The PDK used here is ASAP7 with modified .lib files: the timing, capacitance and power values were changed, while the .lef, .gds and wire RC files are unchanged. All results below are for the modified .lib, and differ from what the original PDK gives.

--- config.mk ---
export PLATFORM = asap7
export DESIGN_NAME = phase_accumulator
export DESIGN_NICKNAME = d
export VERILOG_FILES = /design/src/rtl/phase_accumulator.sv
export SDC_FILE = /design/constraint.sdc
export NUM_CORES = 1
export LEC_CHECK = 0
export BC_NLDM_LIB_FILES = /design/modified/asap7sc7p5t_AO_RVT_FF_nldm_211120.lib /design/modified/asap7sc7p5t_INVBUF_RVT_FF_nldm_220122.lib /design/modified/asap7sc7p5t_OA_RVT_FF_nldm_211120.lib /design/modified/asap7sc7p5t_SIMPLE_RVT_FF_nldm_211120.lib /design/modified/asap7sc7p5t_SEQ_RVT_FF_nldm_220123.lib
export CAP_MARGIN = 5
export CORE_MARGIN = 2.5
export CORE_UTILIZATION = 55
export CORNER = BC
export DETAILED_ROUTE_END_ITERATION = 16
export DONT_BUFFER_PORTS = 1
export PLACE_DENSITY = 0.73
export SLEW_MARGIN = 15
export SYNTH_ARGS = -nofsm -noshare
export SYNTH_HDL_FRONTEND = slang
export SYNTH_SLANG_ARGS = --single-unit
--- constraint.sdc ---
# times in ps, capacitances in fF
create_clock -name clk -period 675 [get_ports clk]
set_input_delay 135 -clock clk [delete_from_list [all_inputs] [get_ports clk]]
set_output_delay 135 -clock clk [all_outputs]
set_load 3 [all_outputs]
--- src/rtl/phase_accumulator.sv ---
// NCO phase accumulator: sums an FTW modulo 2^PHASE_WIDTH, adds a static offset and accepts FTW updates immediately or at the next wrap.
// Defining PHASE_DITHER_EN adds LFSR dither to the phase LSBs. The accumulator and wrap are not dithered.
module phase_accumulator #(
  parameter int PHASE_WIDTH = 32,
  parameter int ADDR_WIDTH  = 8,
  parameter int DITHER_BITS = 8
) (
  input  logic                   clk,
  input  logic                   rst_n,
  input  logic                   enable,
  input  logic                   clear,
  input  logic                   sync_mode,
  input  logic [PHASE_WIDTH-1:0] ftw_data,
  input  logic                   ftw_valid,
  output logic                   ftw_ready,
  input  logic [PHASE_WIDTH-1:0] phase_offset,
  output logic [PHASE_WIDTH-1:0] phase,
  output logic                   phase_valid,
  output logic                   wrap
);

  typedef enum logic {IDLE, PENDING} state_t;

  state_t                 state, state_next;
  logic [PHASE_WIDTH-1:0] acc, acc_next;
  logic [PHASE_WIDTH-1:0] ftw_active, ftw_active_next;
  logic [PHASE_WIDTH-1:0] ftw_pending, ftw_pending_next;
  logic [PHASE_WIDTH:0]   sum;
  logic                   step, carry, transfer;
  logic [PHASE_WIDTH-1:0] dither;

  // Dither must stay below the LUT address bits, and it cannot be wider than the 16-bit LFSR.
  if (DITHER_BITS < 1 || DITHER_BITS > 16 || DITHER_BITS > PHASE_WIDTH - ADDR_WIDTH) begin : g_bad_dither_cfg
    $error("phase_accumulator: DITHER_BITS out of range");
  end

  always_comb begin
    step  = enable & ~clear;
    sum   = {1'b0, acc} + {1'b0, ftw_active};
    carry = step & sum[PHASE_WIDTH];
    if (clear)
      acc_next = '0;
    else if (enable)
      acc_next = sum[PHASE_WIDTH-1:0];
    else
      acc_next = acc;
  end

  assign ftw_ready = (state == IDLE);
  assign transfer  = ftw_valid & ftw_ready;

  // A pending word takes effect after a wrap, after a clear, or when sync_mode is dropped.
  always_comb begin
    state_next       = state;
    ftw_active_next  = ftw_active;
    ftw_pending_next = ftw_pending;
    case (state)
      IDLE: begin
        if (transfer) begin
          if (sync_mode) begin
            ftw_pending_next = ftw_data;
            state_next       = PENDING;
          end else begin
            ftw_active_next = ftw_data;
          end
        end
      end
      PENDING: begin
        if (carry || clear || !sync_mode) begin
          ftw_active_next = ftw_pending;
          state_next      = IDLE;
        end
      end
      default: state_next = IDLE;
    endcase
  end

`ifdef PHASE_DITHER_EN
  logic [15:0] lfsr;

  // Galois LFSR for x^16+x^14+x^13+x^11+1. It advances only on enabled steps.
  always_ff @(posedge clk or negedge rst_n) begin
    if (!rst_n)
      lfsr <= 16'hACE1;
    else if (step)
      lfsr <= {1'b0, lfsr[15:1]} ^ (lfsr[0] ? 16'hB400 : 16'h0000);
  end

  assign dither = {{(PHASE_WIDTH-DITHER_BITS){1'b0}}, lfsr[DITHER_BITS-1:0]};
`else
  assign dither = '0;
`endif

  always_ff @(posedge clk or negedge rst_n) begin
    if (!rst_n) begin
      state       <= IDLE;
      acc         <= '0;
      ftw_active  <= '0;
      ftw_pending <= '0;
      phase       <= '0;
      phase_valid <= 1'b0;
      wrap        <= 1'b0;
    end else begin
      state       <= state_next;
      acc         <= acc_next;
      ftw_active  <= ftw_active_next;
      ftw_pending <= ftw_pending_next;
      phase       <= acc_next + phase_offset + dither;
      phase_valid <= step;
      wrap        <= carry;
    end
  end

endmodule

--- asap7_excerpts/config.mk ---
# Excerpt of asap7/config.mk
# The design's config.mk overrides what is set with ?=.
export DONT_USE_CELLS          = *x1p*_ASAP7* *xp*_ASAP7*
export DONT_USE_CELLS          += SDF* ICG*
export PLACE_DENSITY ?= 0.60
export MIN_ROUTING_LAYER       ?= M2
export MIN_CLK_ROUTING_LAYER   ?= M4
export MAX_ROUTING_LAYER       ?= M7
--- asap7_excerpts/tech.lef ---
# Excerpt of asap7/lef/asap7_tech_1x_201209.lef
LAYER M1
  TYPE ROUTING ;
  DIRECTION VERTICAL ;
  PITCH 0.036 ;
  WIDTH 0.018 ;
END M1
LAYER M2
  TYPE ROUTING ;
  DIRECTION HORIZONTAL ;
  WIDTH 0.018 ;
  PITCH 0.045 0.036 ;
END M2
LAYER M3
  TYPE ROUTING ;
  DIRECTION VERTICAL ;
  PITCH 0.036 ;
  WIDTH 0.018 ;
END M3
LAYER M4
  TYPE ROUTING ;
  DIRECTION HORIZONTAL ;
  PITCH 0.048 ;
  WIDTH 0.024 ;
END M4
LAYER M5
  TYPE ROUTING ;
  DIRECTION VERTICAL ;
  PITCH 0.048 ;
  WIDTH 0.024 ;
END M5
LAYER M6
  TYPE ROUTING ;
  DIRECTION HORIZONTAL ;
  PITCH 0.064 ;
  WIDTH 0.032 ;
END M6
LAYER M7
  TYPE ROUTING ;
  DIRECTION VERTICAL ;
  PITCH 0.064 ;
  WIDTH 0.032 ;
  TYPE ROUTING ;
  DIRECTION VERTICAL ;
END M7
# Excerpt of asap7/lef/asap7sc7p5t_28_R_1x_220121a.lef
SITE asap7sc7p5t
  CLASS CORE ;
  SIZE 0.054 BY 0.270 ;
END asap7sc7p5t
--- asap7_excerpts/setRC.tcl ---
# Excerpt of asap7/setRC.tcl
# Resistance in kohm and capacitance in fF, per um of wire. Final timing uses extracted values instead.
set_layer_rc -layer M2 -resistance 4.62311E-02 -capacitance 1.84542E-01
set_layer_rc -layer M3 -resistance 3.63251E-02 -capacitance 1.53955E-01
set_layer_rc -layer M4 -resistance 2.03083E-02 -capacitance 1.89434E-01
set_layer_rc -layer M5 -resistance 1.93005E-02 -capacitance 1.71593E-01
set_layer_rc -layer M6 -resistance 1.18619E-02 -capacitance 1.76146E-01
set_layer_rc -layer M7 -resistance 1.25311E-02 -capacitance 1.47030E-01
set_wire_rc -signal -resistance 3.23151E-02 -capacitance 1.73323E-01
set_wire_rc -clock -resistance 5.13971E-02 -capacitance 1.44549E-01
--- asap7_excerpts/modified/cells.lib ---
/* modified .lib (not the original values) */
/* Excerpt of the modified library that the flow read. It holds, for a selection of cell families,
   the type with the most total area after synthesis of run 1. Some cells of the worst setup path
   after layout of run 1 are included. Some of that path's arcs have their delay table, with only
   the index points near the path's slews and loads. Of an arc's conditions, only those that set its
   delay on the path are kept. Further tables are examples, with their first few index points only.
   Units and nominal conditions, the same in each file, are given once. Everything else is left out.
   */
/* /design/modified/asap7sc7p5t_AO_RVT_FF_nldm_211120.lib (modified) */
library (asap7sc7p5t_AO_RVT_FF_nldm_211120) {
  delay_model : table_lookup;
  capacitive_load_unit (1,ff);
  leakage_power_unit : "1pW";
  time_unit : "1ps";
  voltage_unit : "1V";
  nom_voltage : 0.77;
  lu_table_template (delay_template_7x7_x1) {
    variable_1 : input_net_transition;
    variable_2 : total_output_net_capacitance;
  }
  power_lut_template (power_template_7x7_x1) {
    variable_1 : input_transition_time;
    variable_2 : total_output_net_capacitance;
  }
  cell (AO21x1_ASAP7_75t_R) {
    area : 0.08748;
    leakage_power () {
      value : 51.6695;
    }
    pin (Y) {
      direction : output;
      function : "(A1 * A2) + (B)";
      timing () {
        related_pin : "A2";
        timing_sense : positive_unate;
        timing_type : combinational;
        cell_rise (delay_template_7x7_x1) {
          index_1 ("20, 40");
          index_2 ("1.44, 2.88, 5.76");
          values ( \
            "15.8915, 19.4582, 26.1126", \
            "18.2284, 21.8483, 28.6659" \
          );
        }
      }
      internal_power () {
        related_pin : "B";
        when : "(!A1 * !A2)";
        rise_power (power_template_7x7_x1) {
          index_1 ("5, 10");
          index_2 ("0.72, 1.44, 2.88");
          values ( \
            "0.130791, 0.136944, 0.14228", \
            "0.124511, 0.129574, 0.135097" \
          );
        }
      }
    }
    pin (A1) {
      direction : input;
      capacitance : 0.520807;
      rise_capacitance : 0.520807;
      fall_capacitance : 0.513741;
    }
    pin (A2) {
      direction : input;
      capacitance : 0.532705;
      rise_capacitance : 0.532705;
      fall_capacitance : 0.532561;
    }
    pin (B) {
      direction : input;
      capacitance : 0.532949;
      rise_capacitance : 0.526527;
      fall_capacitance : 0.532949;
    }
  }
  cell (AOI21x1_ASAP7_75t_R) {
    area : 0.11664;
    pin (Y) {
      direction : output;
      function : "(!A1 * !B) + (!A2 * !B)";
      timing () {
        related_pin : "A1";
        timing_sense : negative_unate;
        timing_type : combinational;
        cell_fall (delay_template_7x7_x1) {
          index_1 ("20, 40, 80");
          index_2 ("2.88, 5.76");
          values ( \
            "13.1724, 18.2854", \
            "16.8041, 23.3", \
            "21.237, 29.7497" \
          );
        }
      }
    }
    pin (A1) {
      direction : input;
      capacitance : 1.04142;
      rise_capacitance : 1.02756;
      fall_capacitance : 1.04142;
    }
    pin (A2) {
      direction : input;
      capacitance : 0.915407;
      rise_capacitance : 0.914626;
      fall_capacitance : 0.915407;
    }
    pin (B) {
      direction : input;
      capacitance : 1.04296;
      rise_capacitance : 1.04296;
      fall_capacitance : 1.04087;
    }
  }
}
/* /design/modified/asap7sc7p5t_INVBUF_RVT_FF_nldm_220122.lib (modified) */
library (asap7sc7p5t_INVBUF_RVT_FF_nldm_211120) {
  lu_table_template (delay_template_7x7_x1) {
    variable_1 : input_net_transition;
    variable_2 : total_output_net_capacitance;
  }
  cell (BUFx2_ASAP7_75t_R) {
    area : 0.0729;
    leakage_power () {
      value : 45.2289;
    }
    pin (Y) {
      direction : output;
      function : "A";
      timing () {
        related_pin : "A";
        timing_sense : positive_unate;
        timing_type : combinational;
        cell_rise (delay_template_7x7_x1) {
          index_1 ("5, 10");
          index_2 ("1.44, 2.88, 5.76");
          values ( \
            "16.9396, 19.9925, 25.4059", \
            "18.975, 22.0201, 27.4369" \
          );
        }
      }
    }
    pin (A) {
      direction : input;
      capacitance : 0.484715;
      rise_capacitance : 0.484715;
      fall_capacitance : 0.484433;
    }
  }
  cell (INVx1_ASAP7_75t_R) {
    area : 0.04374;
    leakage_power () {
      value : 27.7238;
    }
    pin (Y) {
      direction : output;
      function : "!A";
      timing () {
        related_pin : "A";
        timing_sense : negative_unate;
        timing_type : combinational;
        cell_rise (delay_template_7x7_x1) {
          index_1 ("20, 40");
          index_2 ("1.44, 2.88");
          values ( \
            "11.6701, 16.235", \
            "15.5401, 21.6551" \
          );
        }
      }
    }
    pin (A) {
      direction : input;
      capacitance : 0.471764;
      rise_capacitance : 0.471738;
      fall_capacitance : 0.471764;
    }
  }
}
/* /design/modified/asap7sc7p5t_OA_RVT_FF_nldm_211120.lib (modified) */
library (asap7sc7p5t_OA_RVT_FF_nldm_211120) {
  lu_table_template (delay_template_7x7_x1) {
    variable_1 : input_net_transition;
    variable_2 : total_output_net_capacitance;
  }
  cell (OA211x2_ASAP7_75t_R) {
    area : 0.11664;
    leakage_power () {
      value : 84.5999;
    }
    pin (Y) {
      direction : output;
      function : "(A1 * B * C) + (A2 * B * C)";
    }
    pin (A1) {
      direction : input;
      capacitance : 0.395051;
      rise_capacitance : 0.391746;
      fall_capacitance : 0.395051;
    }
    pin (A2) {
      direction : input;
      capacitance : 0.416406;
      rise_capacitance : 0.416149;
      fall_capacitance : 0.416406;
    }
    pin (B) {
      direction : input;
      capacitance : 0.319022;
      rise_capacitance : 0.319022;
      fall_capacitance : 0.314112;
    }
    pin (C) {
      direction : input;
      capacitance : 0.326501;
      rise_capacitance : 0.326501;
      fall_capacitance : 0.320574;
    }
  }
  cell (OAI22x1_ASAP7_75t_R) {
    area : 0.1458;
    pin (Y) {
      direction : output;
      function : "(!A1 * !A2) + (!B1 * !B2)";
      timing () {
        related_pin : "B1";
        timing_sense : negative_unate;
        timing_type : combinational;
        when : "(A1 * A2 * !B2)";
        cell_rise (delay_template_7x7_x1) {
          index_1 ("20, 40, 80");
          index_2 ("5.76, 11.52, 23.04");
          values ( \
            "31.7791, 49.9845, 86.2956", \
            "37.6142, 55.6975, 92.2706", \
            "46.9578, 67.518, 104.272" \
          );
        }
      }
    }
    pin (A1) {
      direction : input;
      capacitance : 0.874277;
      rise_capacitance : 0.862342;
      fall_capacitance : 0.874277;
    }
    pin (A2) {
      direction : input;
      capacitance : 0.974689;
      rise_capacitance : 0.974689;
      fall_capacitance : 0.973988;
    }
    pin (B1) {
      direction : input;
      capacitance : 0.806205;
      rise_capacitance : 0.805197;
      fall_capacitance : 0.806205;
    }
    pin (B2) {
      direction : input;
      capacitance : 0.91196;
      rise_capacitance : 0.91196;
      fall_capacitance : 0.899951;
    }
  }
}
/* /design/modified/asap7sc7p5t_SIMPLE_RVT_FF_nldm_211120.lib (modified) */
library (asap7sc7p5t_SIMPLE_RVT_FF_nldm_250407) {
  lu_table_template (delay_template_7x7) {
    variable_1 : input_net_transition;
    variable_2 : total_output_net_capacitance;
  }
  power_lut_template (power_template_7x7) {
    variable_1 : input_transition_time;
    variable_2 : total_output_net_capacitance;
  }
  cell (AND2x2_ASAP7_75t_R) {
    area : 0.08748;
    cell_leakage_power : 42.0392;
    leakage_power () {
      value : 42.0392;
    }
    pin (Y) {
      direction : output;
      function : "(A * B)";
      timing () {
        related_pin : "A";
        timing_sense : positive_unate;
        timing_type : combinational;
        cell_rise (delay_template_7x7) {
          index_1 ("5, 10, 20");
          index_2 ("1.44, 2.88");
          values ( \
            "13.6336, 15.9681", \
            "14.5436, 16.8759", \
            "16.1677, 18.5123" \
          );
        }
      }
    }
    pin (A) {
      direction : input;
      capacitance : 0.452422;
      rise_capacitance : 0.452422;
      fall_capacitance : 0.443389;
    }
    pin (B) {
      direction : input;
      capacitance : 0.461609;
      rise_capacitance : 0.460911;
      fall_capacitance : 0.461609;
    }
  }
  cell (FAx1_ASAP7_75t_R) {
    area : 0.20412;
    pin (CON) {
      direction : output;
      function : "(!A * !B) + (!A * !CI) + (!B * !CI)";
      timing () {
        related_pin : "B";
        timing_sense : negative_unate;
        timing_type : combinational;
        when : "(A * !CI)";
        cell_fall (delay_template_7x7) {
          index_1 ("20, 40");
          index_2 ("1.44, 2.88");
          values ( \
            "19.745, 25.7718", \
            "24.8477, 31.7642" \
          );
        }
      }
    }
    pin (SN) {
      direction : output;
      function : "(A * B * !CI) + (A * !B * CI) + (!A * B * CI) + (!A * !B * !CI)";
    }
    pin (A) {
      direction : input;
      capacitance : 1.79809;
      rise_capacitance : 1.79809;
      fall_capacitance : 1.79643;
    }
    pin (B) {
      direction : input;
      capacitance : 1.97294;
      rise_capacitance : 1.97006;
      fall_capacitance : 1.97294;
    }
    pin (CI) {
      direction : input;
      capacitance : 1.45314;
      rise_capacitance : 1.45116;
      fall_capacitance : 1.45314;
    }
  }
  cell (MAJx2_ASAP7_75t_R) {
    area : 0.13122;
    cell_leakage_power : 88.6966;
    leakage_power () {
      value : 88.6966;
    }
    pin (Y) {
      direction : output;
      function : "(A * B) + (A * C) + (B * C)";
    }
    pin (A) {
      direction : input;
      capacitance : 0.580878;
      rise_capacitance : 0.580878;
      fall_capacitance : 0.580609;
    }
    pin (B) {
      direction : input;
      capacitance : 1.10062;
      rise_capacitance : 1.09089;
      fall_capacitance : 1.10062;
    }
    pin (C) {
      direction : input;
      capacitance : 0.947813;
      rise_capacitance : 0.945569;
      fall_capacitance : 0.947813;
    }
  }
  cell (NAND2x1_ASAP7_75t_R) {
    area : 0.08748;
    cell_leakage_power : 45.2741;
    leakage_power () {
      value : 45.2741;
    }
    pin (Y) {
      direction : output;
      function : "(!A) + (!B)";
      timing () {
        related_pin : "A";
        timing_sense : negative_unate;
        timing_type : combinational;
        cell_rise (delay_template_7x7) {
          index_1 ("5, 10, 20");
          index_2 ("0.72, 1.44, 2.88");
          values ( \
            "5.50601, 6.92761, 9.691", \
            "6.66973, 8.09982, 10.882", \
            "8.72895, 10.4305, 13.3224" \
          );
        }
      }
    }
    pin (A) {
      direction : input;
      capacitance : 0.992662;
      rise_capacitance : 0.992662;
      fall_capacitance : 0.961685;
    }
    pin (B) {
      direction : input;
      capacitance : 0.994106;
      rise_capacitance : 0.992625;
      fall_capacitance : 0.994106;
    }
  }
  cell (NOR2x1_ASAP7_75t_R) {
    area : 0.08748;
    cell_leakage_power : 32.5698;
    leakage_power () {
      value : 32.5698;
    }
    pin (Y) {
      direction : output;
      function : "(!A * !B)";
      timing () {
        related_pin : "A";
        timing_sense : negative_unate;
        timing_type : combinational;
        cell_rise (delay_template_7x7) {
          index_1 ("5, 10, 20");
          index_2 ("0.72, 1.44, 2.88");
          values ( \
            "6.6585, 8.51233, 12.1382", \
            "7.85451, 9.76751, 13.4115", \
            "9.39535, 11.6762, 15.7253" \
          );
        }
      }
    }
    pin (A) {
      direction : input;
      capacitance : 0.751714;
      rise_capacitance : 0.726398;
      fall_capacitance : 0.751714;
    }
    pin (B) {
      direction : input;
      capacitance : 0.761891;
      rise_capacitance : 0.761891;
      fall_capacitance : 0.760539;
    }
  }
  cell (OR2x2_ASAP7_75t_R) {
    area : 0.08748;
    cell_leakage_power : 55.5355;
    leakage_power () {
      value : 55.5355;
    }
    pin (Y) {
      direction : output;
      function : "(A) + (B)";
      timing () {
        related_pin : "A";
        timing_sense : positive_unate;
        timing_type : combinational;
        cell_rise (delay_template_7x7) {
          index_1 ("5, 10");
          index_2 ("1.44, 2.88");
          values ( \
            "15.1407, 17.6373", \
            "16.7951, 19.2852" \
          );
        }
      }
    }
    pin (A) {
      direction : input;
      capacitance : 0.505225;
      rise_capacitance : 0.49413;
      fall_capacitance : 0.505225;
    }
    pin (B) {
      direction : input;
      capacitance : 0.503397;
      rise_capacitance : 0.503397;
      fall_capacitance : 0.502894;
    }
  }
  cell (TIEHIx1_ASAP7_75t_R) {
    area : 0.04374;
    cell_leakage_power : 0.371884;
    leakage_power () {
      value : 0.371884;
    }
    pin (H) {
      direction : output;
      function : "1";
    }
  }
  cell (XNOR2x2_ASAP7_75t_R) {
    area : 0.16038;
    cell_leakage_power : 103.425;
    leakage_power () {
      value : 103.425;
    }
    pin (Y) {
      direction : output;
      function : "(A * B) + (!A * !B)";
      timing () {
        related_pin : "A";
        timing_sense : non_unate;
        timing_type : combinational;
        cell_rise (delay_template_7x7) {
          index_1 ("5, 10, 20");
          index_2 ("1.44, 2.88, 5.76");
          values ( \
            "14.1, 15.6418, 18.41", \
            "14.8857, 16.4312, 19.1965", \
            "16.2608, 17.8043, 20.5768" \
          );
        }
      }
      internal_power () {
        related_pin : "B";
        rise_power (power_template_7x7) {
          index_1 ("5, 10");
          index_2 ("1.44, 2.88");
          values ( \
            "0.858444, 0.871992", \
            "0.850243, 0.86298" \
          );
        }
      }
    }
    pin (A) {
      direction : input;
      capacitance : 0.941549;
      rise_capacitance : 0.935972;
      fall_capacitance : 0.941549;
    }
    pin (B) {
      direction : input;
      capacitance : 0.882476;
      rise_capacitance : 0.882476;
      fall_capacitance : 0.798849;
    }
  }
}
/* /design/modified/asap7sc7p5t_SEQ_RVT_FF_nldm_220123.lib (modified) */
library (asap7sc7p5t_SEQ_RVT_FF_nldm_220123) {
  lu_table_template (delay_template_7x7) {
    variable_1 : input_net_transition;
    variable_2 : total_output_net_capacitance;
  }
  power_lut_template (passive_power_template_7x1) {
    variable_1 : input_transition_time;
  }
  cell (DFFASRHQNx1_ASAP7_75t_R) {
    area : 0.37908;
    leakage_power () {
      value : 133.47;
    }
    pin (QN) {
      direction : output;
      function : "IQN";
      timing () {
        related_pin : "CLK";
        timing_sense : non_unate;
        timing_type : rising_edge;
        cell_fall (delay_template_7x7) {
          index_1 ("5, 10, 20, 40");
          index_2 ("2.88, 5.76, 11.52");
          values ( \
            "48.1593, 58.0816, 74.0835", \
            "49.7433, 59.6626, 75.6639", \
            "52.6321, 62.5519, 78.5504", \
            "56.8938, 66.8217, 82.8299" \
          );
        }
      }
    }
    pin (CLK) {
      direction : input;
      capacitance : 0.337112;
      rise_capacitance : 0.337112;
      fall_capacitance : 0.336982;
      internal_power () {
        when : "(!D * !RESETN * !SETN * !QN)";
        rise_power (passive_power_template_7x1) {
          index_1 ("5, 10");
          values ( \
            "0.384675, 0.379109" \
          );
        }
      }
    }
    pin (D) {
      direction : input;
      capacitance : 0.417697;
      rise_capacitance : 0.417697;
      fall_capacitance : 0.415742;
    }
    pin (RESETN) {
      direction : input;
      capacitance : 0.537949;
      rise_capacitance : 0.537949;
      fall_capacitance : 0.536203;
    }
    pin (SETN) {
      direction : input;
      capacitance : 0.780188;
      rise_capacitance : 0.778614;
      fall_capacitance : 0.780188;
    }
    ff (IQN,IQNN) {
      clear : "!SETN";
      clocked_on : "CLK";
      next_state : "!D";
      preset : "!RESETN";
    }
  }
}
# results with the modified .lib
* The excerpt's cells in the synthesized netlist of run 1 *
instances and area
  library cell                   number  area of all instances (um^2)
  DFFASRHQNx1                    131     49.659
  AO21x1                         96      8.398
  XNOR2x2                        51      8.179
  AOI21x1                        64      7.465
  NAND2x1                        80      6.998
  OA211x2                        59      6.882
  AND2x2                         68      5.949
  MAJx2                          45      5.905
  NOR2x1                         67      5.861
  BUFx2                          70      5.103
  INVx1                          115     5.030
  OR2x2                          36      3.149
  OAI22x1                        7       1.021
  FAx1                           3       0.612
  TIEHIx1                        1       0.044
  types not in the excerpt (33)  434     55.564
  total                          1327    175.820

* Slew, load and delay along the final worst setup path of run 1 *
With extracted wires. A load is pins plus wire; the timer also models wire resistance, so a delay can differ from the table's value at that load.

start of the path
  path type = register to register
  launch clock arrival = 80.4 ps

arc by arc
  library cell  pins     edge in and out  input wire delay (ps)  slew at the input (ps)  fanout  load (fF)  arc delay (ps)
  DFFASRHQNx1   CLK->QN  rise->fall       0.0                    15.1                    4       3.21       52.2
  INVx1         A->Y     fall->rise       0.3                    29.9                    1       2.13       16.1
  FAx1          B->CON   rise->fall       0.2                    20.5                    2       2.43       23.9
  MAJx2         B->Y     fall->fall       0.3                    33.2                    5       3.97       32.7
  OAI21x1       A2->Y    fall->rise       0.5                    17.0                    4       3.75       22.5
  AO211x2       A1->Y    rise->rise       0.6                    35.2                    7       6.30       31.3
  AO21x1        A2->Y    rise->rise       1.9                    22.6                    5       5.40       24.9
  AOI21x1       A1->Y    rise->fall       1.1                    32.3                    4       3.17       15.9
  AO21x1        A1->Y    fall->fall       0.4                    20.9                    2       1.46       18.3
  OA21x2        A1->Y    fall->fall       0.2                    9.6                     1       1.34       22.0
  MAJx2         C->Y     fall->fall       0.2                    9.7                     1       1.03       20.2
  MAJx2         C->Y     fall->fall       0.1                    8.5                     2       1.41       20.5
  OA211x2       A2->Y    fall->fall       0.1                    9.2                     3       2.53       31.3
  OAI22x1       B1->Y    fall->rise       0.6                    20.1                    32      15.95      61.7
  OA211x2       B->Y     rise->rise       3.5                    160.3                   1       1.16       44.3
  AO21x1        B->Y     rise->rise       0.2                    15.5                    1       0.48       10.7

at the end point
  arrival time = 539.0 ps
  required time = 743.9 ps
  setup slack = 204.9 ps

# results with the modified .lib
==> results of run 1 <==
## path summary, 6_finish.rpt
| check | startpoint | end | slack (ps) | depth (start not counted) |
|---|---|---|---|---|
| worst min register to register | ftw_active[1] | ftw_active[1] | 43 | 1 |
| worst max register to register | ftw_active[1] | ftw_active[0] | 205 | 15 |
| min in group clk | ftw_active[1] | ftw_active[1] | 43 | 1 |
| worst min-delay path | rst_n | phase[31] | 38 | 0 |
| max in group asynchronous | rst_n | acc[3] | 585 | 0 |
| worst max-delay path | ftw_active[1] | ftw_active[0] | 205 | 15 |
## cell type report
type                            count  share of cell area (%)
Multi-Input combinational cell    982                    61.7
Sequential cell                   131                    27.2
Tie cell                          131                    3.14
Inverter                          115                    2.75
Clock buffer                       22                    2.50
Tap cell                          130                    2.07
Clock inverter                     10                   0.487
Timing Repair Buffer                4                   0.191
## cell usage in the layout (no fill, tap or decap), types with 36 or more instances in the layout
master	n
AND2x2	68
AND3x1	59
AND4x1	44
AO21x1	96
AOI21x1	64
DFFASRHQNx1	131
INVx1	116
MAJx2	45
NAND2x1	80
NOR2x1	67
OA211x2	59
OR2x2	36
TIEHIx1	131
XNOR2x2	51
XOR2x2	47
## cells by family after synthesis
group	count (synthesis)	share of synthesized area, %
flops	131	28.2
compound gates	380	27.0
fa+ha+maj	48	3.71
simple gates	456	24.4
xor+xnor	98	8.94
buf+inv	213	7.62
other cells	1	0.0249
## Yosys cell counts (6+ instances only)
cell / count / area (um2)
DFFASRHQNx1: 131 / 49.7
INVx1: 115 / 5.03
AO21x1: 96 / 8.40
NAND2x1: 80 / 7.00
BUFx2: 70 / 5.10
AND2x2: 68 / 5.95
NOR2x1: 67 / 5.86
AOI21x1: 64 / 7.46
AND3x1: 59 / 5.16
OA211x2: 59 / 6.88
XNOR2x2: 51 / 8.18
XOR2x2: 47 / 7.54
MAJx2: 45 / 5.90
AND4x1: 44 / 4.49
OR2x2: 36 / 3.15
OR3x1: 33 / 2.89
OA21x2: 32 / 3.27
AOI211x1: 27 / 4.72
OR4x1: 27 / 2.76
OAI21x1: 25 / 2.92
AO221x1: 14 / 2.04
AO211x2: 13 / 3.03
BUFx3: 13 / 1.14
BUFx6f: 13 / 1.90
OR5x1: 12 / 1.40
NAND3x1: 11 / 1.76
AOI221x1: 9 / 1.84
AO31x2: 8 / 1.87
NOR3x1: 8 / 1.28
OAI22x1: 7 / 1.02
AND5x1: 6 / 0.700
AO32x1: 6 / 0.700
## registers in the layout, summed over array words and instances (netlist names)
| register | count |
|---|---|
| acc | 32 |
| ftw_active | 32 |
| ftw_pending | 32 |
| phase | 32 |
| phase_valid | 1 |
| state | 1 |
| wrap | 1 |
## worst max-delay path: cells and delay by family (launching register included)
kind | cells | cell delay [ps]
fa+ha+maj | 4 | 97
flops | 1 | 52
buf+inv | 1 | 16
compound gates | 10 | 283
## metrics by stage
| stage | util [%] | hold slack (ps) | worst slack [ps] |
|---|---|---|---|
| 2_1_floorplan | - | 40.8 | 98.0 |
| 3_3_place_gp | 56.7 | 43.0 | 146 |
| 3_5_place_dp | 56.7 | 43.6 | 142 |
| 4_1_cts | 58.4 | 36.4 | 209 |
| 5_1_grt | 58.4 | 34.4 | 192 |
| 6_report | 58.4 | 37.6 | 205 |
## power breakdown
| group | switching, mW | internal (mW) | total, mW |
|---|---|---|---|
| Sequential | 0.120 | 0.458 | 0.578 |
| Combinational | 0.556 | 0.507 | 1.06 |
| Clock | 0.107 | 0.235 | 0.342 |
| Total | 0.782 | 1.20 | 1.98 |
## layer usage
metal | GRT usage (%) | share of wire [%]
M4 | 2.61 | 12
M7 | 0 | 0
M6 | 0 | 0
M3 | 14.9 | 45
M5 | 2.17 | 2.9
M2 | 20.9 | 41
==> flow_metrics.env, run 1 <==
export IMPL_cts_tree="done"
export IMPL_drv_slew=0
export IMPL_stdcell_area_um2=183
export IMPL_fillers=1663
export IMPL_ys_types=48
export IMPL_max_slew_margin_pct=47.5
export IMPL_route_m4_wl_um=439
export IMPL_numCtsBuffers=17
export IMPL_route_detailed_drc=0
export IMPL_hold_violations=0
export IMPL_multiInputGateArea_um2=113
export IMPL_netlist_area_um2=176
export IMPL_stdcell_count=1525
export IMPL_worst_setup_path_start_kind="flip-flop"
export IMPL_gp_congestion=0.549
export IMPL_hp_class="input pin to async pin"
export IMPL_grt_pass1_vias=10700
export IMPL_seq_area_frac_synth_pct=28.2
export IMPL_min_period_ps=470
export IMPL_period_share_pct=69.6
export IMPL_grt_setup_unrepaired="false"
export IMPL_cp_data_required_time_ps=744
export IMPL_worstPathCellList="INVx1 -> FAx1 -> MAJx2 -> OAI21x1 -> AO211x2 -> AO21x1 -> AOI21x1 -> AO21x1 -> OA21x2 -> MAJx2 -> MAJx2 -> OA211x2 -> OAI22x1 -> OA211x2 -> AO21x1"
export IMPL_rows=65
export IMPL_drive_gt1_share_pct=29.7
export IMPL_drt_iter0_drc=369
export IMPL_ioPinCount=105
export IMPL_cpPeakStageDelay_ps=62
export IMPL_grt_pass1_wl_mm=5.73
export IMPL_fin_nets=1455
export IMPL_outcome="completed"
export IMPL_ir_worst_vdd_v=0.00291
export IMPL_dr_wl_m3_mm=1.66
export IMPL_dpl_instance_area_um2=177
export IMPL_synthCells=1327
export IMPL_setup_worst_path_class="flip-flop to flip-flop"
export IMPL_start_util_pct=56.2
export IMPL_async_flop_share_pct=100
export IMPL_grt_overflow_total=0
export IMPL_seq_area_um2=49.7
export IMPL_coreArea_um2=313
export IMPL_cts_max_level=4
export IMPL_report_power_total_mw=1.98
export IMPL_postCtsSetupRepairBufs=0
export IMPL_arrival_ps=539
export IMPL_synth_top_flop_cell="DFFASRHQNx1"
export IMPL_wl_m2_mm=1.50
export IMPL_cts_resized=0
export IMPL_wl_mm=3.71
export IMPL_ys_ff_latch=131
export IMPL_viasPerCell=8.13
export IMPL_vias=12400
export IMPL_clk_latency_ps=81
export IMPL_wl_per_cell_um=2.43
export IMPL_clockRootBuffer="BUFx4"
export IMPL_crit_path_max_fanout=32
export IMPL_syn_area_per_cell_um2=0.132
export IMPL_ant_nets=0
export IMPL_dp_hpwl_mm=2.87
export IMPL_die_area_um2=523
export IMPL_grt_max_degree=132
export IMPL_fmax_mhz=2130
export IMPL_slowest_stage="OAI22x1"
export IMPL_tightest_slew_ps=168
export IMPL_ctsHoldBuffers=0
export IMPL_die_h_um=22.9
export IMPL_fin_tns_setup_ps=0
export IMPL_clock_skew_ps=5.67
export IMPL_clk_pin_slew_ps=15
export IMPL_antenna_cells=0
export IMPL_fp_dieW_um=22.9
export IMPL_powerDensity_mw_per_mm2=10800
export IMPL_setup_viol=0
export IMPL_clockBufferDepth=2
export IMPL_placed_cells=1493
export IMPL_cap_violations=0
export IMPL_yosysWarnings=1
export IMPL_cts_sinks=131
export IMPL_leakage_nw=65.9
export IMPL_end_kind="flip-flop"
export IMPL_grt_usage_pct=8.30
export IMPL_area_growth_pct=3.93
export IMPL_dr_pass1_iters=4
export IMPL_port_buffers=0
Power figures use the tool's default switching activity.
==> inputs of run 2 (changes only) <==
--- a/config.mk
+++ b/config.mk
@@ -5,6 +5,7 @@
 export SDC_FILE = /design/constraint.sdc
 export NUM_CORES = 1
 export LEC_CHECK = 0
+export ABC_AREA = 1
 export BC_NLDM_LIB_FILES = /design/modified/asap7sc7p5t_AO_RVT_FF_nldm_211120.lib /design/modified/asap7sc7p5t_INVBUF_RVT_FF_nldm_220122.lib /design/modified/asap7sc7p5t_OA_RVT_FF_nldm_211120.lib /design/modified/asap7sc7p5t_SIMPLE_RVT_FF_nldm_211120.lib /design/modified/asap7sc7p5t_SEQ_RVT_FF_nldm_220123.lib
 export CAP_MARGIN = 5
 export CORE_MARGIN = 2.5
@@ -12,7 +13,7 @@
 export CORNER = BC
 export DETAILED_ROUTE_END_ITERATION = 16
 export DONT_BUFFER_PORTS = 1
-export PLACE_DENSITY = 0.73
+export PLACE_DENSITY = 0.76
 export SLEW_MARGIN = 15
 export SYNTH_ARGS = -nofsm -noshare
 export SYNTH_HDL_FRONTEND = slang
==> constraint.sdc (replaced) <==
# times in ps, capacitances in fF
create_clock -name clk -period 402 [get_ports clk]
set_input_delay 80.4 -clock clk [delete_from_list [all_inputs] [get_ports clk]]
set_output_delay 80.4 -clock clk [all_outputs]
set_load 3 [all_outputs]
# results with the modified .lib
==> flow_metrics.env, run 2 <==
export IMPL_fp_dieW_um=22.5
export IMPL_numCtsBuffers=17
export IMPL_drive_gt1_share_pct=19.8
export IMPL_ioPinCount=105
export IMPL_grt_pass1_vias=9688
export IMPL_powerDensity_mw_per_mm2=12800
export IMPL_clockPowerShare_pct=24.7
export IMPL_cp_data_required_time_ps=465
export IMPL_setup_worst_path_class="flip-flop to flip-flop"
export IMPL_netlist_top_cells_count="NAND2x1 (311), INVx1 (204), NOR2x1 (137)"
export IMPL_route_detailed_drc=0
export IMPL_postCtsSetupRepairBufs=0
export IMPL_dr_wl_m3_mm=1.32
export IMPL_outcome="completed"
export IMPL_async_flop_share_pct=100
export IMPL_ant_nets=0
export IMPL_multiInputGateArea_um2=106
export IMPL_drt_iter0_drc=184
export IMPL_yosysMostFrequentCell="NAND2x1"
export IMPL_min_period_ps=346
export IMPL_fin_nets=1572
export IMPL_final_cell_mix="NAND2x1 (311), INVx1 (204), NOR2x1 (137)"
export IMPL_vias=10500
export IMPL_synth_comb_area_leader="simple AND/OR/NAND/NOR gates"
export IMPL_clockBufferDepth=2
export IMPL_holdPathStages=1
export IMPL_ir_worst_vdd_v=0.00369
export IMPL_fmax_mhz=2890
export IMPL_place_ws_ps=64.3
export IMPL_rows=64
export IMPL_grt_max_degree=132
export IMPL_die_area_um2=508
export IMPL_ys_types=31
export IMPL_synthSimpleGateAreaFrac_pct=35.9
export IMPL_route_m4_wl_um=278
export IMPL_period_share_pct=86.0
export IMPL_syn_area_per_cell_um2=0.124
export IMPL_hp_class="input pin to flip-flop"
export IMPL_wl_mm=3.01
export IMPL_netlist_area_um2=169
export IMPL_dp_hpwl_mm=2.49
export IMPL_ctsHoldBuffers=2
export IMPL_synth_xor_area_share_pct=9.96
export IMPL_cap_violations=0
export IMPL_drv_slew=0
export IMPL_cts_max_level=4
export IMPL_clk_pin_slew_ps=15
export IMPL_ys_ff_latch=131
export IMPL_p_sw_mw=0.840
export IMPL_synthAdderAreaFrac_pct=0.362
export IMPL_gp_congestion=0.521
export IMPL_crit_path_max_fanout=41
export IMPL_final_common_cell="NAND2x1"
export IMPL_sequentialPowerShare_pct=31.7
export IMPL_report_power_total_mw=2.34
export IMPL_grt_overflow_total=0
export IMPL_synth_top_flop_cell="DFFASRHQNx1"
export IMPL_clock_skew_ps=5.21
export IMPL_cts_sinks=131
export IMPL_hold_violations=0
export IMPL_grt_usage_pct=7.30
export IMPL_synth_top_area_cell="DFFASRHQNx1"
export IMPL_cts_tree="done"
export IMPL_yosysWarnings=1
export IMPL_fin_tns_setup_ps=0
export IMPL_rr_worst_depth=17
export IMPL_grt_setup_unrepaired="false"
export IMPL_wl_m2_mm=1.29
export IMPL_intPower_mw=1.50
export IMPL_viasPerCell=6.40
export IMPL_worst_setup_path_start_kind="flip-flop"
export IMPL_setup_viol=0
export IMPL_fin_ws_ps=56.5
export IMPL_grt_pass1_wl_mm=4.86
export IMPL_leakage_nw=66.8
export IMPL_antenna_cells=0
export IMPL_clk_latency_ps=79
export IMPL_switching_share_pct=35.9
export IMPL_area_growth_pct=7.77
export IMPL_die_h_um=22.5
export IMPL_yosysTopAreaCellShare_pct=29.4
export IMPL_dr_pass1_iters=3
export IMPL_start_util_pct=56.0
export IMPL_ys_top_cells_by_area="DFFASRHQNx1 (29%), NAND2x1 (16%), AOI21x1 (9.0%), NOR2x1 (7.1%), XOR2x2 (6.1%)"
export IMPL_coreArea_um2=302
export IMPL_seq_area_um2=49.7
export IMPL_port_buffers=0
export IMPL_synthCells=1368
export IMPL_comb_power_share_pct=43.6
export IMPL_tightest_slew_ps=180
export IMPL_clockRootBuffer="BUFx4"
export IMPL_end_kind="flip-flop"
export IMPL_arrival_ps=409
export IMPL_synth_compound_area_share_pct=16.4
export IMPL_wl_per_cell_um=1.83
export IMPL_seq_area_frac_synth_pct=29.4
export IMPL_fillers=1654
export IMPL_max_slew_margin_pct=43.7
## run 2: cell types whose count changed after synthesis, sizes merged, moves of 35 or more
| cell | delta |
|---|---|
| MAJ | -45 |
| NAND2 | +285 |
| AND2 | -42 |
| NOR2 | +75 |
| OA211 | -57 |
| OR2 | -35 |
| INV | +108 |
| NAND3 | +48 |
| AND4 | -44 |
| AND3 | -55 |
| BUF | -62 |
| AOI21 | +67 |
## run 2: kinds of logic (layout without fill, tap and decap cells)
kind of cell	count (synthesis)	after routing
AOI/OAI and AO/OA	265	265
xor gates and xnor gates	105	105
adders and majority gates	3	3
buffers and inverters	259	273
DFF	131	131
other	1	131
and+or+nand+nor	604	604
## run 2: worst paths after layout
path / from / slack, ps / endpoint
worst min-delay path: ftw_data[7] / 6 / ftw_pending[7]
worst min register to register: ftw_pending[0] / 48 / ftw_pending[0]
worst max register to register: ftw_active[1] / 56 / ftw_active[3]
worst max-delay path: ftw_active[1] / 56 / ftw_active[3]
max in group asynchronous: rst_n / 328 / phase[30]
min in group asynchronous: rst_n / 15 / ftw_pending[1]
## run 2: final cells by class
| class | instances | share of cell area (%) |
|---|---|---|
| Clock buffer | 23 | 2.57 |
| Clock inverter | 9 | 0.456 |
| Inverter | 223 | 5.50 |
| Multi-Input combinational cell | 977 | 58.2 |
| Sequential cell | 131 | 27.2 |
| Tap cell | 128 | 2.05 |
| Tie cell | 131 | 3.14 |
| Timing Repair Buffer | 18 | 0.856 |
## run 2: power by group through the flow
| stage | registers, mW | clock network [mW] | logic [mW] |
|---|---|---|---|
| after global routing | 0.750 | 0.603 | 1.08 |
| after detailed placement | 0.754 | 0 | 1.02 |
| after CTS | 0.744 | 0.586 | 1.03 |
| after global placement | 0.753 | 0 | 1.01 |
| after floorplan | 0.741 | 0 | 0.950 |
| final | 0.743 | 0.578 | 1.02 |
## run 2: critical path, stage by stage, from the launching register on
cell	delay (ps)
DFFASRHQNx1	52
INVx1	18
FAx1	26
INVx1	11
NAND2x1	10
AOI21x1	11
NAND2x1	11
NAND3x1	8
NAND3x1	11
AOI21x1	12
NAND2x1	7
NAND2x1	6
OAI21x1	11
AOI21x1	8
OR4x2	35
BUFx6f	38
AO21x1	27
NAND2x1	5
## run 2: layer usage
metal	track usage [%]	vias up	share of wire, %
M1	-	4317	-
M2	18.2	5689	43
M3	12.8	413	44
M4	2.53	71	9.2
M5	2.38	0	4.1
M6	0	0	0
M7	0	-	0
## run 2: stage by stage
stage               util, %  instance area (um2)  hold WS, ps  std cells
floorplan                 -                  175         44.5       1498
global placement       58.2                  176         47.3       1596
detailed placement     58.2                  176         47.7       1596
CTS                    60.1                  182        0.815       1630
global route           60.3                  182        0.114       1640
finish                 60.3                  182         5.76       1640
==> inputs of run 3 (changes only) <==
--- a/config.mk
+++ b/config.mk
@@ -7,7 +7,8 @@
 export LEC_CHECK = 0
 export ABC_AREA = 1
 export BC_NLDM_LIB_FILES = /design/modified/asap7sc7p5t_AO_RVT_FF_nldm_211120.lib /design/modified/asap7sc7p5t_INVBUF_RVT_FF_nldm_220122.lib /design/modified/asap7sc7p5t_OA_RVT_FF_nldm_211120.lib /design/modified/asap7sc7p5t_SIMPLE_RVT_FF_nldm_211120.lib /design/modified/asap7sc7p5t_SEQ_RVT_FF_nldm_220123.lib
-export CAP_MARGIN = 5
+export CAP_MARGIN = 20
+export CORE_ASPECT_RATIO = 0.5
 export CORE_MARGIN = 2.5
 export CORE_UTILIZATION = 55
 export CORNER = BC
# results with the modified .lib
==> flow_metrics.env, run 3 (synthesis gave the netlist of run 2 again) <==
export IMPL_fmax_mhz=2850
export IMPL_grt_pass1_wl_mm=5.09
export IMPL_clk_pin_slew_ps=11
export IMPL_holdPathStages=1
export IMPL_powerDensity_mw_per_mm2=14000
export IMPL_grt_use_m2_pct=18.2
export IMPL_ir_worst_vdd_v=0.00462
export IMPL_cap_violations=0
export IMPL_comb_power_share_pct=40.5
export IMPL_grt_max_degree=110
export IMPL_clockBufferDepth=2
export IMPL_drt_iter0_drc=92
export IMPL_report_power_total_mw=2.55
export IMPL_rows=45
export IMPL_cts_max_level=4
export IMPL_period_share_pct=87.3
export IMPL_min_from="enable"
export IMPL_start_util_pct=56.3
export IMPL_dp_hpwl_mm=2.69
export IMPL_worstReg2RegStart="ftw_active[0]"
export IMPL_rrSetupSlack_ps=51
export IMPL_outcome="completed"
export IMPL_placed_cells=1559
export IMPL_hp_class="input pin to flip-flop"
export IMPL_clockRootBuffer="BUFx8"
export IMPL_cts_tree="done"
export IMPL_grt_setup_unrepaired="false"
export IMPL_intPower_mw=1.68
export IMPL_area_growth_pct=7.93
export IMPL_min_period_ps=351
export IMPL_p_sw_mw=0.869
export IMPL_ctsHoldBuffers=2
export IMPL_fin_ws_ps=51.1
export IMPL_top_usage_layer="M2"
export IMPL_gp_congestion=0.583
export IMPL_vias=11000
export IMPL_viasPerCell=6.90
export IMPL_fin_tns_setup_ps=0
export IMPL_cp_data_required_time_ps=462
export IMPL_die_h_um=17.4
export IMPL_wl_per_cell_um=2.05
export IMPL_grt_overflow_total=0
export IMPL_cts_sinks=131
export IMPL_grt_pass1_vias=10100
export IMPL_clockPowerShare_pct=30.1
export IMPL_worst_setup_path_start_kind="flip-flop"
export IMPL_numCtsBuffers=17
export IMPL_clk_latency_ps=76
export IMPL_leakage_nw=67.7
export IMPL_postCtsSetupRepairBufs=0
export IMPL_grt_usage_pct=7.61
export IMPL_max_slew_margin_pct=36.6
export IMPL_route_detailed_drc=0
export IMPL_wl_mm=3.26
export IMPL_crit_path_max_fanout=41
export IMPL_port_buffers=0
export IMPL_sequentialPowerShare_pct=29.4
export IMPL_use_m3_pct=13.0
export IMPL_final_cell_mix="NAND2x1 (311), INVx1 (204), NOR2x1 (137)"
export IMPL_final_common_cell="NAND2x1"
export IMPL_stdcell_count=1594
export IMPL_hold_violations=0
export IMPL_tightest_slew_ps=203
export IMPL_arrival_ps=411
export IMPL_place_ws_ps=63.1
export IMPL_drive_gt1_share_pct=19.3
export IMPL_hold_end="acc[5]"
export IMPL_setup_worst_path_class="flip-flop to flip-flop"
export IMPL_die_area_um2=519
export IMPL_fin_nets=1564
export IMPL_switching_share_pct=34.1
export IMPL_worstReg2RegEnd="ftw_active[2]"
export IMPL_clock_skew_ps=7.23
export IMPL_ioPinCount=105
export IMPL_coreArea_um2=300
export IMPL_rr_worst_depth=17
export IMPL_setup_viol=0
export IMPL_antenna_cells=0
export IMPL_drv_slew=0
export IMPL_fp_dieW_um=29.8
export IMPL_ant_nets=0
export IMPL_end_kind="flip-flop"
export IMPL_m4_usage_pct=2.48
export IMPL_dr_pass1_iters=4
==> run 3: cell type report <==
cell class	count	area, um2
clock buffers	25	6.85
clock inverters	7	0.539
fillers	1534	118
inverters	223	10.0
multi-input cells	977	106
flip-flops and latches	131	49.7
well taps	90	2.62
tie cells	131	5.73
repair buffers	10	1.05
==> run 3: metrics by stage <==
stage          instance area, um2  utilization (%)  hold WS [ps]
6_report                      183             60.8          7.28
5_1_grt                       183             60.8          2.88
2_1_floorplan                 175                -          44.5
4_1_cts                       182             60.7         0.737
3_3_place_gp                  175             58.2          45.5
3_5_place_dp                  175             58.2          47.6
==> run 3: critical path, cell delays in order (launching register included) <==
cell and delay, ps:
DFFASRHQNx1 52, NOR2x1 20, FAx1 25, INVx1 11, NAND2x1 10, AOI21x1 11, NAND2x1 11, NAND3x1 8
NAND3x1 11, AOI21x1 11, NAND2x1 7, NAND2x1 6, OAI21x1 11, AOI21x1 9, OR4x2 36, BUFx6f 39
AO21x1 27, NAND2x1 5
==> run 3: how the worst max path moves through the flow <==
stage,start,endpoint,slack (ps),cells after the start
floorplan,enable,phase[29],9,23
global placement,ftw_active[0],ftw_active[0],70,17
detailed placement,ftw_active[0],ftw_active[2],63,17
CTS,ftw_active[0],ftw_active[2],58,17
global route,ftw_active[0],ftw_active[2],43,17
finish,ftw_active[0],ftw_active[2],51,17
==> run 3: power by group through the flow <==
stage	clock network, mW	logic, mW	registers [mW]
finish	0.769	1.03	0.750
global route	0.794	1.09	0.756
CTS	0.777	1.04	0.749
detailed placement	0	1.03	0.758
global placement	0	1.01	0.755
floorplan	0	0.950	0.741
==> run 3: layer usage <==
layer	vias up	wire length, um	share of wire, %
M7	-	0	0
M6	0	0	0
M5	2	249	7.6
M4	136	331	10
M3	599	1360	42
M2	5959	1320	40
M1	4301	-	-
